===== config.mk =====
export PLATFORM = ihp-sg13g2
export DESIGN_NAME = hyperram_port_arbiter_flat
export DESIGN_NICKNAME = d
export VERILOG_FILES = /design/src/rtl/hyperram_pkg.sv /design/src/rtl/hyperram_port_arbiter_if.sv /design/src/rtl/hyperram_rr_pick.sv /design/src/rtl/hyperram_port_arbiter.sv /design/src/flat_wrapper.sv
export SDC_FILE = /design/constraint.sdc
export NUM_CORES = 1
export LEC_CHECK = 0
export BUFFER_PORTS_ARGS = -buffer_cell sg13g2_buf_2
export CAP_MARGIN = 30
export CORE_UTILIZATION = 47
export DETAILED_ROUTE_END_ITERATION = 16
export PLACE_DENSITY = 0.85
export SYNTH_ARGS = -nofsm -noshare
export SYNTH_HDL_FRONTEND = slang
export SYNTH_SLANG_ARGS = --single-unit

===== constraint.sdc =====
create_clock -name clk -period 3.4 [get_ports clk]
set_input_delay 0.17 -clock clk [delete_from_list [all_inputs] [get_ports clk]]
set_output_delay 0.17 -clock clk [all_outputs]
set_load 0.02 [all_outputs]

===== src/rtl/hyperram_pkg.sv =====
// hyperram_pkg: shared types and constants for the HyperRAM port arbiter and controller
package hyperram_pkg;
   typedef enum logic [1:0] {IDLE, ISSUE, BUSY, REJECT} state_t;
   localparam int WORD_W = 16;
   localparam int CA_RW_BIT = 47;
   localparam int CA_AS_BIT = 46;
   // a transaction of zero words or longer than the tCSM-bounded burst is refused
   function automatic logic len_bad(input int unsigned len, input int unsigned max_burst);
      return (len == 0) || (len > max_burst);
   endfunction
endpackage


===== src/rtl/hyperram_port_arbiter_if.sv =====
// hyperram_port_arbiter_if: requester-side and controller-side bus of the port arbiter
interface hyperram_port_arbiter_if #(
   parameter int NUM_PORTS = 4,
   parameter int ADDR_W = 32,
   parameter int LEN_W = 8
);
   import hyperram_pkg::*;
   logic [NUM_PORTS-1:0] p_req_valid, p_req_ready, p_req_wr, p_req_reg;
   logic [NUM_PORTS-1:0] p_wready, p_rvalid, p_done, p_err;
   logic [NUM_PORTS*ADDR_W-1:0] p_req_addr;
   logic [NUM_PORTS*LEN_W-1:0] p_req_len;
   logic [NUM_PORTS*WORD_W-1:0] p_wdata;
   logic [WORD_W-1:0] p_rdata, c_wdata, c_rdata;
   logic c_cmd_valid, c_cmd_ready, c_cmd_wr, c_cmd_reg, c_wready, c_rvalid, c_done;
   logic [ADDR_W-1:0] c_cmd_addr;
   logic [LEN_W-1:0] c_cmd_len;
   modport master (
      input p_req_valid, p_req_wr, p_req_reg, p_req_addr, p_req_len, p_wdata,
      input c_cmd_ready, c_wready, c_rdata, c_rvalid, c_done,
      output p_req_ready, p_wready, p_rdata, p_rvalid, p_done, p_err,
      output c_cmd_valid, c_cmd_wr, c_cmd_reg, c_cmd_addr, c_cmd_len, c_wdata
   );
   modport slave (
      output p_req_valid, p_req_wr, p_req_reg, p_req_addr, p_req_len, p_wdata,
      output c_cmd_ready, c_wready, c_rdata, c_rvalid, c_done,
      input p_req_ready, p_wready, p_rdata, p_rvalid, p_done, p_err,
      input c_cmd_valid, c_cmd_wr, c_cmd_reg, c_cmd_addr, c_cmd_len, c_wdata
   );
endinterface


===== src/rtl/hyperram_rr_pick.sv =====
// hyperram_rr_pick: combinational round-robin picker, first requester after last
module hyperram_rr_pick #(
   parameter int NUM_PORTS = 4,
   localparam int IW = $clog2(NUM_PORTS)
) (
   input  logic [NUM_PORTS-1:0] req,
   input  logic [IW-1:0]        last,
   output logic [IW-1:0]        grant_idx,
   output logic                 any
);
   // scan from farthest to nearest so the port closest after last wins
   always_comb begin
      grant_idx = '0;
      any = |req;
      for (int i = NUM_PORTS; i >= 1; i--)
         if (req[(int'(last) + i) % NUM_PORTS]) grant_idx = IW'((int'(last) + i) % NUM_PORTS);
   end
endmodule


===== src/rtl/hyperram_port_arbiter.sv =====
// hyperram_port_arbiter: round-robin sharing of one HyperRAM controller between requesters
module hyperram_port_arbiter
   import hyperram_pkg::*;
#(
   parameter int NUM_PORTS = 4,
   parameter int ADDR_W = 32,
   parameter int LEN_W = 8,
   parameter int MAX_BURST = 128
) (
   input logic clk,
   input logic rst,
   hyperram_port_arbiter_if.master bus
);
   localparam int IW = $clog2(NUM_PORTS);
   state_t state, state_nxt;
   logic [IW-1:0] last_grant, grant, pick;
   logic any, cmd_wr, cmd_reg, beat, busy, fin;
   logic [ADDR_W-1:0] cmd_addr, sel_addr;
   logic [LEN_W-1:0] cmd_len, sel_len, cnt, cnt_nxt;
   logic [NUM_PORTS-1:0] onehot;

   hyperram_rr_pick #(.NUM_PORTS(NUM_PORTS)) u_pick (
      .req(bus.p_req_valid),
      .last(last_grant),
      .grant_idx(pick),
      .any(any)
   );

   assign sel_addr = bus.p_req_addr[int'(pick)*ADDR_W +: ADDR_W];
   assign sel_len = bus.p_req_len[int'(pick)*LEN_W +: LEN_W];
   assign busy = state == BUSY;
   assign fin = busy && bus.c_done;
   assign beat = cmd_wr ? bus.c_wready : bus.c_rvalid;
   assign cnt_nxt = cnt + LEN_W'(beat);
   assign onehot = NUM_PORTS'(1) << grant;

   // state register
   always_ff @(posedge clk or posedge rst)
      if (rst) state <= IDLE;
      else state <= state_nxt;

   // next-state: one whole transaction per grant, no preemption
   always_comb begin
      state_nxt = state;
      case (state)
         IDLE:    state_nxt = !any ? IDLE : len_bad(int'(sel_len), MAX_BURST) ? REJECT : ISSUE;
         ISSUE:   state_nxt = bus.c_cmd_ready ? BUSY : ISSUE;
         BUSY:    state_nxt = bus.c_done ? IDLE : BUSY;
         default: state_nxt = IDLE;
      endcase
   end

   // command latch, beat counter and round-robin pointer
   always_ff @(posedge clk or posedge rst)
      if (rst) begin
         last_grant <= IW'(NUM_PORTS - 1);
         grant <= '0;
         cmd_wr <= 1'b0;
         cmd_reg <= 1'b0;
         cmd_addr <= '0;
         cmd_len <= '0;
         cnt <= '0;
      end else begin
         if (state == IDLE && any) begin
            grant <= pick;
            cmd_wr <= bus.p_req_wr[pick];
            cmd_reg <= bus.p_req_reg[pick];
            cmd_addr <= sel_addr;
            cmd_len <= sel_len;
         end
         if (state == ISSUE && bus.c_cmd_ready) cnt <= '0;
         else if (busy) cnt <= cnt_nxt;
         if (fin || state == REJECT) last_grant <= grant;
      end

   // outputs: command fields from latches, data and status steered to the granted port
   always_comb begin
      bus.c_cmd_valid = state == ISSUE;
      bus.c_cmd_wr = cmd_wr;
      bus.c_cmd_reg = cmd_reg;
      bus.c_cmd_addr = cmd_addr;
      bus.c_cmd_len = cmd_len;
      bus.c_wdata = busy ? bus.p_wdata[int'(grant)*WORD_W +: WORD_W] : '0;
      bus.p_rdata = busy ? bus.c_rdata : '0;
      bus.p_req_ready = ((state == ISSUE && bus.c_cmd_ready) || state == REJECT) ? onehot : '0;
      bus.p_wready = (busy && cmd_wr && bus.c_wready) ? onehot : '0;
      bus.p_rvalid = (busy && !cmd_wr && bus.c_rvalid) ? onehot : '0;
      bus.p_done = (fin || state == REJECT) ? onehot : '0;
      bus.p_err = ((fin && cnt_nxt != cmd_len) || state == REJECT) ? onehot : '0;
   end
endmodule

===== src/flat_wrapper.sv =====
// flat-port wrapper written by rule: the top's interface ports become plain ports
module hyperram_port_arbiter_flat import hyperram_pkg::*;
#(
   parameter int NUM_PORTS = 4,
   parameter int ADDR_W = 32,
   parameter int LEN_W = 8,
   parameter int MAX_BURST = 128
)
  (clk, rst, bus_p_req_valid, bus_p_req_wr, bus_p_req_reg, bus_p_req_addr, bus_p_req_len, bus_p_wdata, bus_c_cmd_ready, bus_c_wready, bus_c_rdata, bus_c_rvalid, bus_c_done, bus_p_req_ready, bus_p_wready, bus_p_rdata, bus_p_rvalid, bus_p_done, bus_p_err, bus_c_cmd_valid, bus_c_cmd_wr, bus_c_cmd_reg, bus_c_cmd_addr, bus_c_cmd_len, bus_c_wdata);
  hyperram_port_arbiter_if #(.NUM_PORTS(NUM_PORTS), .ADDR_W(ADDR_W), .LEN_W(LEN_W)) bus_i ();
  input logic clk;
  input logic rst;
  input wire logic [$bits(bus_i.p_req_valid)-1:0] bus_p_req_valid;
  input wire logic [$bits(bus_i.p_req_wr)-1:0] bus_p_req_wr;
  input wire logic [$bits(bus_i.p_req_reg)-1:0] bus_p_req_reg;
  input wire logic [$bits(bus_i.p_req_addr)-1:0] bus_p_req_addr;
  input wire logic [$bits(bus_i.p_req_len)-1:0] bus_p_req_len;
  input wire logic [$bits(bus_i.p_wdata)-1:0] bus_p_wdata;
  input wire logic [$bits(bus_i.c_cmd_ready)-1:0] bus_c_cmd_ready;
  input wire logic [$bits(bus_i.c_wready)-1:0] bus_c_wready;
  input wire logic [$bits(bus_i.c_rdata)-1:0] bus_c_rdata;
  input wire logic [$bits(bus_i.c_rvalid)-1:0] bus_c_rvalid;
  input wire logic [$bits(bus_i.c_done)-1:0] bus_c_done;
  output wire logic [$bits(bus_i.p_req_ready)-1:0] bus_p_req_ready;
  output wire logic [$bits(bus_i.p_wready)-1:0] bus_p_wready;
  output wire logic [$bits(bus_i.p_rdata)-1:0] bus_p_rdata;
  output wire logic [$bits(bus_i.p_rvalid)-1:0] bus_p_rvalid;
  output wire logic [$bits(bus_i.p_done)-1:0] bus_p_done;
  output wire logic [$bits(bus_i.p_err)-1:0] bus_p_err;
  output wire logic [$bits(bus_i.c_cmd_valid)-1:0] bus_c_cmd_valid;
  output wire logic [$bits(bus_i.c_cmd_wr)-1:0] bus_c_cmd_wr;
  output wire logic [$bits(bus_i.c_cmd_reg)-1:0] bus_c_cmd_reg;
  output wire logic [$bits(bus_i.c_cmd_addr)-1:0] bus_c_cmd_addr;
  output wire logic [$bits(bus_i.c_cmd_len)-1:0] bus_c_cmd_len;
  output wire logic [$bits(bus_i.c_wdata)-1:0] bus_c_wdata;
  assign bus_i.p_req_valid = bus_p_req_valid;
  assign bus_i.p_req_wr = bus_p_req_wr;
  assign bus_i.p_req_reg = bus_p_req_reg;
  assign bus_i.p_req_addr = bus_p_req_addr;
  assign bus_i.p_req_len = bus_p_req_len;
  assign bus_i.p_wdata = bus_p_wdata;
  assign bus_i.c_cmd_ready = bus_c_cmd_ready;
  assign bus_i.c_wready = bus_c_wready;
  assign bus_i.c_rdata = bus_c_rdata;
  assign bus_i.c_rvalid = bus_c_rvalid;
  assign bus_i.c_done = bus_c_done;
  assign bus_p_req_ready = bus_i.p_req_ready;
  assign bus_p_wready = bus_i.p_wready;
  assign bus_p_rdata = bus_i.p_rdata;
  assign bus_p_rvalid = bus_i.p_rvalid;
  assign bus_p_done = bus_i.p_done;
  assign bus_p_err = bus_i.p_err;
  assign bus_c_cmd_valid = bus_i.c_cmd_valid;
  assign bus_c_cmd_wr = bus_i.c_cmd_wr;
  assign bus_c_cmd_reg = bus_i.c_cmd_reg;
  assign bus_c_cmd_addr = bus_i.c_cmd_addr;
  assign bus_c_cmd_len = bus_i.c_cmd_len;
  assign bus_c_wdata = bus_i.c_wdata;
  hyperram_port_arbiter #(.NUM_PORTS(NUM_PORTS), .ADDR_W(ADDR_W), .LEN_W(LEN_W), .MAX_BURST(MAX_BURST)) u_core (.clk(clk), .rst(rst), .bus(bus_i));
endmodule

==> results of run 1 <==
## Yosys cell counts, types with 3 or more instances
library cell	count
buf_4	4
a221oi_1	3
nand2_1	22
or3_1	3
mux4_1	52
o21ai_1	18
and2_1	34
nand2b_1	5
inv_1	8
buf_1	26
a21oi_1	21
nor2_2	4
xor2_1	3
a22oi_1	10
xnor2_1	8
nor2_1	20
nor2b_1	6
dfrbpq_1	56
nand3_1	7
a21o_1	8
nor3_1	7
nand3b_1	3
buf_2	4
mux2_1	44
## layout make-up
cell class	instances	area [um^2]	share of cell area [%]
Clock buffer	9	131	1.18
Inverter	8	43.5	0.392
Sequential cell	56	2740	24.7
Multi-Input combinational cell	289	4650	41.9
Timing Repair Buffer	399	3530	31.8
## metrics by stage
| step | cell area [um^2] | cells |
|---|---|---|
| 2_1_floorplan | 7760 | 389 |
| 5_1_grt | 11100 | 761 |
| 6_report | 11100 | 761 |
| 4_1_cts | 11100 | 761 |
| 3_5_place_dp | 11000 | 752 |
| 3_3_place_gp | 11000 | 752 |
## placed cells by master (no fill, tap or decap)
cell type	count
a21o_1	8
a21oi_1	21
a221oi_1	3
a22oi_1	10
and2_1	34
and3_1	1
and4_1	1
buf_1	47
buf_2	352
buf_4	9
dfrbpq_1	56
inv_1	8
mux2_1	44
mux2_2	1
mux4_1	52
nand2_1	22
nand2b_1	5
nand3_1	7
nand3b_1	3
nand4_1	2
nor2_1	20
nor2_2	4
nor2b_1	6
nor3_1	7
nor4_1	2
o21ai_1	18
or2_1	1
or2_2	1
or3_1	3
or4_1	2
xnor2_1	8
xor2_1	3
## report_power, final
| part | switching [mW] | internal (mW) |
|---|---|---|
| clock | 0.130 | 0.0976 |
| sequential | 0.152 | 1.31 |
| combinational | 1.04 | 1.22 |
## worst max-delay path, cell delays in order (launching register included)
cell,delay [ns]
dfrbpq_1,0.24
mux2_2,0.20
and4_1,0.18
buf_1,0.17
nand3_1,0.19
or3_1,0.17
a221oi_1,0.21
or2_2,0.17
nor2_2,0.04
buf_2,0.10
## worst max path at each step
stage	slack [ns]	start	end	depth (start not counted)
finish	1.32	u_core.bus.c_cmd_wr	bus_p_err[1]	9
global route	1.15	u_core.bus.c_cmd_wr	bus_p_err[1]	9
CTS	1.31	u_core.bus.c_cmd_wr	bus_p_err[1]	9
detailed placement	1.39	u_core.last_grant[1]	u_core.state[1]	11
global placement	1.49	bus_p_req_valid[0]	u_core.state[1]	12
floorplan	1.74	u_core.bus.c_cmd_wr	bus_p_err[3]	10
## kinds of logic after synthesis
kind of cell    share of synthesized area (%)
flops                                    35.3
simple gates                             13.9
xor+xnor                                 2.06
compound gates                           7.82
buf+inv                                  4.81
mux                                      36.1
## layer usage
layer | GRT usage (%) | wire length [um] | up-vias
Metal5 | 0 | 27 | -
Metal4 | 0.445 | 999 | 2
Metal3 | 20.0 | 11700 | 154
Metal2 | 31.4 | 13300 | 2134
Metal1 | - | - | 2302
==> summary.md, run 1 <==
| Metric | Value |
|---|---|
| Status | complete, no violations |
| Detail Route Antenna Nets | 0 |
| Initial antenna violation count | 0 |
| Vias per cell | 6.03 |
| Setup WS pre-CTS | ~1.4 ns |
| Avg Cell Area, Syn | approximately 20 um^2 |
| Max-fanout violation count | 0 |
| Tcrit/Tclk final | 61.2% |
| Final TNS setup | 0 ns |
| Synth Cell Area | roughly 7800 um^2 |
| Hold Crit Depth | 3 |
| Drt initial violations | between 200 and 300 |
| Io pins | between 300 and 400 |
| Largest area contributor in the netlist | dfrbpq_1 |
| Startpoint type of the worst setup path | flop |
| Drt drc | 0 |
| FP Rows | 33 |
| CTS tree | built |
| Sequential fraction of the synthesis area | around 35% |
| Placer Congestion | 0.682 |
| Rel. slew slack | between 80% and 90% |
| Number of global-route vias before repair | roughly 4.8k |
| Netlist cell types | 33 |
| Hold Path Sink | u_core.state[0] |
| Final setup violation count | 0 |
| Gr ovfl total | 0 |
| Vias after detailed routing | between 4k and 5k |
| Slew @ Worst Pin | 0.470 ns |
| Antenna diode instance count | 0 |
| Routed wire length | 26,000 um |
| Gr usage total | between 10% and 20% |
| Worst R2R End | u_core.state[1] |
| Area grow syn2layout | 43.0% |
| Synth Instances | between 300 and 400 |
| Post-CTS resize count | 0 |
| R2R setup slack | between 1 and 1.5 ns |
| # Taps | 0 |
| Synth top area share | between 30% and 40% |
| Seq cells post-synth | 56 |
| Clock Path Buffers | 2 |
| Core area | between 15,000 and 20,000 um^2 |
| Final worst slack | between 1 and 1.5 ns |
| Max reg flops | 32 |
| RR Startpoint | u_core.last_grant[1] |
| Post-DP HPWL | 23,200 um |
| CP endpoint kind | primary output |
| Pwr dens | approximately 360 nW/um^2 |
| Die Wd | 164 um |
| WP data required | between 3 and 4 ns |
| Routed wire length per instance | between 30 and 40 um |
| Min Tclk post-route | 2.08 ns |
| Leakage | 398 nW |
| Hold/Removal Path Class | in -> reg |
| H-Tree Depth | 3 |
| Synth Warn # | 1 |
| First-pass iteration count of the detailed router | 5 |
| Clk sinks | 56 |
| Worst r2r path cells | 11 |
| Postcts setup bufs | 0 |
| RSZ-0062 raised after global routing | no |
| CTS Buf Count | 9 |
| Final hold vios | 0 |
| CP max FO | 8 |
| Final core utilization | a little over two thirds |
| Synth area leaders | dfrbpq_1 35%, mux4_1 26%, mux2_1 10% |
| Fillers | approximately 730 |
| Initial core utilization | between 40% and 50% |
| Post-CTS Hold Fix Bufs | 0 |
| IO buf count | between 300 and 400 |
| Global-route wire length before repair | between 30,000 and 40,000 um |
| WHS | just under 0.2 ns |
| Number of max-cap violations | 0 |
| Worst Path Arrival | 1.91 ns |
| Die H | 164 um |
| Pin count of the biggest net entering global routing | 9 |
| Skew final | ~0.0038 ns |
| Critical path class | reg -> out |
| Slew Viols, Final | 0 |
| Worst-skew pair later-pin latency | 0.23 ns |
| Total power draw | just under 4 mW |
| Nets | between 1k and 1.5k |
| CTS Root Buffer Type | buf_4 |
| Net count after synthesis | 647 |
| Share of post-route cells with drive strength above 1 | around 48% |
| Reg clk slew, reported paths | about 0.050 ns |
| Min-delay src | bus_c_cmd_ready |
| Die area | 26,700 um^2 |
| Peak Freq | around 480 MHz |
| Ys flop type | dfrbpq_1 |
| Peak supply drop | around 4100 uV |
Note: power is estimated with default switching activity, not from simulation.
==> run 2, diff against run 1 <==
- CORE_UTILIZATION: 47 -> 40
- PLACE_DENSITY: 0.85 -> 0.77
- clock period: 3.4 -> 1.85 ns (I/O delays scaled with it)
==> run 2 against run 1 <==
Compared with the run above: setup slack worse by 1.2 ns; sequential share of layout area shrank 0.48 points; total power increased by 90%; non-clock buffer count rose by 13; critical path type unchanged; highest routed layer unchanged.
==> summary.md, run 2 (synthesis results as in run 1) <==
| Metric | Value |
|---|---|
| Tcrit/Tclk final | between 90% and 100% |
| CTS Buf Count | 9 (unchanged) |
| Pwr dens | 662 nW/um^2 (+86%) |
| Max reg flops | 32 (unchanged) |
| Worst-skew pair later-pin latency | 0.18 ns (-0.05 ns) |
| Cell area after layout | 11,300 um^2 (+2.0%) |
| Vias after detailed routing | 4,561 (-0.68%) |
| # Taps | 0 (unchanged) |
| Worst setup path endpoint | bus_p_err[3] |
| Slew @ Worst Pin | 0.308 ns (-0.162 ns) |
| Layout Cells excl Fill | 774 (+1.7%) |
| Setup WS pre-CTS | 0.193 ns (-1.20 ns) |
| Placed Area | 11,100 um^2 (+0.76%) |
| Routed wire length per instance | 34.0 um (-0.71%) |
| Most common cell after layout, fill and taps aside | buf_2 |
| Slew Viols, Final | 0 (unchanged) |
| Io pins | 353 (unchanged) |
| Drt initial violations | 254 (-14%) |
| Share of post-route cells with drive strength above 1 | 48.6% (+0.35 points) |
| CP max FO | 5 (-3) |
| Critical path class | reg -> out |
| Worst r2r path cells | 8 (-3) |
| Peak supply drop | 7590 uV (+84%) |
| Rel. slew slack | 87.7% (+6.5 points) |
| Drt drc | 0 (unchanged) |
| Initial antenna violation count | 0 (unchanged) |
| First-pass iteration count of the detailed router | 4 (-1) |
| Vias per cell | 5.89 (-2.3%) |
| IO buf count | 352 (unchanged) |
| Placed Cells | 759 (+0.93%) |
| Global-route wire length before repair | 37,600 um (+1.2%) |
| Core area | 18,900 um^2 (+18%) |
| Min-delay src | bus_c_cmd_ready |
| Die Wd | 174 um (+6.6%) |
| Number of global-route vias before repair | 4,810 (+0.71%) |
| Most frequent cells in the layout | 358 x buf_2, 56 x dfrbpq_1, 52 x mux4_1 |
| Leakage | 565 nW (+42%) |
| Routed wire length | 26,300 um (+0.99%) |
| Worst R2R End | u_core.bus.c_cmd_addr[13] |
| Max-fanout violation count | 0 (unchanged) |
| Placer Congestion | 0.667 (-2.3%) |
| Final worst slack | 0.0739 ns (-1.24 ns) |
| Hold/Removal Path Class | in -> reg |
| Status | complete, no violations |
| RR Startpoint | u_core.last_grant[1] |
| H-Tree Depth | 3 (unchanged) |
| CTS Root Buffer Type | buf_8 |
| Peak Freq | roughly 560 MHz |
| Initial core utilization | 41.1% (-7.4 points) |
| CP cell instances | mux2_2, and4_1, buf_1, nand3_1, or3_1, a221oi_1, or2_2, nor2_2, buf_2 |
| Worst path max stage delay | 0.23 ns (about the same) |
| Startpoint type of the worst setup path | flop |
| Number of max-cap violations | 0 (unchanged) |
| Die H | 174 um (+6.6%) |
| Die area | 30,400 um^2 (+14%) |
| WP data required | 1.76 ns (-1.47 ns) |
| Skew final | 0.00259 ns (-0.00124 ns) |
| Nets | 1,034 (+1.3%) |
| Post-CTS Hold Fix Bufs | 0 (unchanged) |
| Final TNS setup | 0 ns (unchanged) |
| R2R setup slack | 0.18 ns (-1.15 ns) |
| Clk sinks | 56 (unchanged) |
| Detail Route Antenna Nets | 0 (unchanged) |
| Hold Crit Depth | 3 (unchanged) |
| Final setup violation count | 0 (unchanged) |
| Antenna diode instance count | 0 (unchanged) |
| Pin count of the biggest net entering global routing | 9 (unchanged) |
| Fillers | 959 (+32%) |
| Crit-path slowest cell | a221oi_1 |
| FP Rows | 36 (+9.1%) |
| Critical path origin | u_core.bus.c_cmd_wr |
| Min Tclk post-route | about 1.8 ns |
| Worst Path Arrival | 1.68 ns (-0.23 ns) |
| CTS tree | built |
| Clock Path Buffers | 2 (unchanged) |
| CP endpoint kind | primary output |
| Final hold vios | 0 (unchanged) |
| Gr ovfl total | 0 (unchanged) |
| Area grow syn2layout | 45.8% |
| Gr usage total | 11.2% (-1.4 points) |
| Post-DP HPWL | 23,400 um (+1.1%) |
| Reg clk slew, reported paths | 0.03 ns (-0.02 ns) |
-- run 2: layout make-up --
cell class	instances	area, um^2	share of cell area (%)
clock buffers	9	212	1.88
multi-input cells	289	4650	41.1
repair buffers	412	3670	32.4
inverters	8	43.5	0.385
flip-flops and latches	56	2740	24.2
-- run 2: per-stage QoR --
| step | power, mW | hold WS (ns) | util (%) |
|---|---|---|---|
| floorplan | 5.61 | 0.238 | - |
| global placement | 6.77 | 0.308 | 58.5 |
| detailed placement | 6.88 | 0.310 | 58.5 |
| CTS | 7.52 | 0.175 | 59.7 |
| global route | 7.87 | 0.184 | 59.9 |
| finish | 7.49 | 0.186 | 59.9 |
-- run 2: worst max-delay path, delay by kind of cell, from the launching register on --
| family | cells | cell delay, ns |
|---|---|---|
| and+or+nand+nor | 5 | 0.73 |
| AOI/OAI and AO/OA | 1 | 0.23 |
| DFF | 1 | 0.18 |
| muxes | 1 | 0.18 |
| buffers and inverters | 2 | 0.18 |
-- run 2: layer usage --
metal   routed length, um  vias up  global-route usage, %
Metal1                  -     2327                      -
Metal2              13900     2111                   28.4
Metal3              11700      121                   17.6
Metal4                742        2                  0.179
Metal5                  6        -                      0
-- run 2: where the power goes --
| group | internal, mW | switching [mW] | total (mW) |
|---|---|---|---|
| logic | 2.27 | 1.89 | 4.16 |
| clock network | 0.358 | 0.279 | 0.637 |
| registers | 2.42 | 0.268 | 2.69 |
| total | 5.05 | 2.44 | 7.49 |
-- run 2: what timing repair did --
action,in CTS,in global routing
gates resized for setup,0,2
setup buffers,0,6
setup endpoints to repair,0,4
-- run 2: how the worst min path moves through the flow --
stage | to | slack, ns
final | u_core.state[1] | 0.19
after global routing | u_core.state[0] | 0.18
after CTS | u_core.state[0] | 0.18
after detailed placement | u_core.bus.c_cmd_addr[22] | 0.31
after global placement | u_core.bus.c_cmd_addr[5] | 0.31
after floorplan | u_core.state[1] | 0.24
==> run 3, diff against run 2 <==
- CELL_PAD_IN_SITES_DETAIL_PLACEMENT: unset -> 1
- CELL_PAD_IN_SITES_GLOBAL_PLACEMENT: unset -> 2
- CORE_UTILIZATION: 40 -> 23
- PLACE_DENSITY: 0.77 -> 0.75
==> run 3 against run 2 <==
Compared with the run above: hold slack better by 0.0013 ns; die area up 57%; critical path depth up 8; total power up 2.3%; setup slack worse by 0.046 ns; maximum frequency down 2.5%; clock power up 2%; routed wire length up 11%; global-route usage down 3.4 points; cell count up 3.1%.
==> summary.md, run 3 (synthesis results as in run 1) <==
| Metric | Value |
|---|---|
| WP data required | 1.91 ns (+0.15 ns) |
| Antenna diode instance count | 0 (unchanged) |
| Initial core utilization | 23.3% (-18 points) |
| Initial antenna violation count | 0 (unchanged) |
| Crit-path slowest cell | and4_2 |
| Vias per cell | 5.65 (-4.0%) |
| Hold/Removal Path Class | in -> reg |
| Number of max-cap violations | 0 (unchanged) |
| Slew @ Worst Pin | 0.371 ns (+0.0625 ns) |
| CTS Root Buffer Type | buf_8 |
| Skew final | 0.00298 ns (+0.000398 ns) |
| Routed wire length | 29,300 um (+11%) |
| Gr ovfl total | 0 (unchanged) |
| # Taps | 0 (unchanged) |
| Post-DP HPWL | 25,400 um (+8.6%) |
| Total power draw | 7.66 mW (+2.3%) |
| First-pass iteration count of the detailed router | 4 (unchanged) |
| Nets | 1,058 (+2.3%) |
| Drt initial violations | 152 (-40%) |
| Startpoint type of the worst setup path | flop |
| Vias after detailed routing | 4,512 (-1.1%) |
| Detail Route Antenna Nets | 0 (unchanged) |
| Worst-skew pair later-pin latency | 0.18 ns (about the same) |
| RSZ-0062 raised after global routing | yes |
| Number of global-route vias before repair | 5,083 (+5.7%) |
| IO buf count | 352 (unchanged) |
| CTS Buf Count | 9 (unchanged) |
| Pwr dens | 661 nW/um^2 (-0.15%) |
| Final setup violation count | 0 (unchanged) |
| Die H | 219 um (+25%) |
| CP delay by family, top | buffers and inverters |
| Worst Path Buf+Inv | 12 (+10) |
| Core area | 33,300 um^2 (+76%) |
| Slew Viols, Final | 0 (unchanged) |
| Drt drc | 0 (unchanged) |
| Placer Congestion | 0.657 (-1.4%) |
| Status | complete, no violations |
| Area grow syn2layout | 49.3% |
| Gr usage total | 7.79% (-3.4 points) |
| Final TNS setup | 0 ns (unchanged) |
| Pin count of the biggest net entering global routing | 9 (unchanged) |
| H-Tree Depth | 3 (unchanged) |
| Reg clk slew, reported paths | 0.03 ns (about the same) |
| CTS tree | built |
| WHS | 0.188 ns (+0.00130 ns) |
| FP Rows | 48 (+33%) |
| Max reg flops | 32 (unchanged) |
| Rel. slew slack | 85.2% (-2.5 points) |
| Routed wire length per instance | 36.7 um (+8.1%) |
| CP max FO | 5 (unchanged) |
| Fillers | 2,425 (+150%) |
| Leakage | 1360 nW (+140%) |
| Cell mode on critical path | buf_1 |
| Peak supply drop | 9290 uV (+22%) |
| Io pins | 353 (unchanged) |
| Worst Path Arrival | 1.88 ns (+0.20 ns) |
| Worst path max stage delay | 0.22 ns (about the same) |
| Critical path class | reg -> reg |
| Global-route wire length before repair | 41,000 um (+9.3%) |
| Max-fanout violation count | 0 (unchanged) |
| Layout Cells excl Fill | 798 (+3.1%) |
| Die area | 47,800 um^2 (+57%) |
| Final hold vios | 0 (unchanged) |
| Clk sinks | 56 (unchanged) |
| Share of post-route cells with drive strength above 1 | 49.4% (+0.79 points) |
| Most common cell after layout, fill and taps aside | buf_2 |
| Peak Freq | 549 MHz (-2.5%) |
| Min Tclk post-route | 1.82 ns (+0.0461 ns) |
| Clock Path Buffers | 2 (unchanged) |
| Most frequent cells in the layout | 369 x buf_2, 61 x buf_1, 55 x dfrbpq_1 |
| Placed Cells | 765 (+0.79%) |
| CP cell instances | mux2_2, and4_2, buf_8, nand3_1, buf_1, buf_1, buf_2, buf_1, buf_1, buf_2, buf_1, buf_1, buf_2, buf_1, buf_2, nor3_2, a21o_1 |
| Tcrit/Tclk final | 98.5% (+2.5 points) |
| CP endpoint kind | flop |
| Die Wd | 219 um (+25%) |
==> run 3: cell types whose count changed in the layout (fill, tap and decap cells not counted) <==
cell / before / now
buf_2: 358 / 369
buf_1: 51 / 61
buf_8: 10 / 15
buf_4: 2 / 0
and4_1: 1 / 0
and4_2: 0 / 1
dfrbpq_1: 56 / 55
dfrbpq_2: 0 / 1
nand2_1: 22 / 21
nand2_2: 0 / 1
nor3_1: 7 / 6
nor3_2: 0 / 1
==> run 3: per-stage QoR <==
step | utilization [%] | setup slack, ns | instance area, um^2
after global routing | 34.8 | -0.0772 | 11600
after global placement | 33.4 | 0.170 | 11100
after floorplan | - | 0.268 | 7760
final | 34.8 | 0.0278 | 11600
after CTS | 34.3 | 0.00515 | 11400
after detailed placement | 33.4 | 0.0690 | 11100
==> run 3: routing by layer <==
layer	routed length, um	GRT usage (%)	up-vias
Metal3	16300	15.3	34
Metal1	-	-	2372
Metal5	0	0	-
Metal2	12800	15.7	2106
Metal4	197	0.0460	0
==> run 3: worst min-delay path: stages <==
cell and delay, ns:
buf_2 0.08, inv_1 0.05, a21o_1 0.11
==> run 3: worst paths after layout <==
check	start	endpoint	slack, ns	depth (start not counted)
max	u_core.bus.c_cmd_wr	u_core.cnt[5]	0.03	17
min	bus_c_cmd_ready	u_core.state[0]	0.19	3
max reg2reg	u_core.bus.c_cmd_wr	u_core.cnt[5]	0.03	17
min reg2reg	u_core.bus.c_cmd_addr[4]	u_core.bus.c_cmd_addr[4]	0.32	1
max in group asynchronous	rst	u_core.cnt[0]	1.04	4
min in group asynchronous	rst	u_core.bus.c_cmd_addr[0]	0.30	2
==> run 3: final cells by class <==
| cell class | instances | area, um^2 | share of cell area [%] |
|---|---|---|---|
| clock buffers | 9 | 212 | 1.83 |
| inverters | 8 | 43.5 | 0.376 |
| multi-input cells | 289 | 4660 | 40.2 |
| flip-flops and latches | 56 | 2750 | 23.7 |
| repair buffers | 436 | 3930 | 33.9 |
==> run 3: timing repair <==
| action | in CTS | in global routing |
|---|---|---|
| setup buffers | 13 | 12 |
| cloned | 0 | 0 |
| resized for setup | 2 | 14 |
| pin swaps | 3 | 4 |
| endpoints found under the setup margin | 3 | 5 |
| hold buffers | 0 | 0 |
==> run 3: power by group <==
part	switching (mW)	internal (mW)
clock	0.289	0.358
combinational	1.97	2.34
sequential	0.280	2.43
total	2.54	5.12
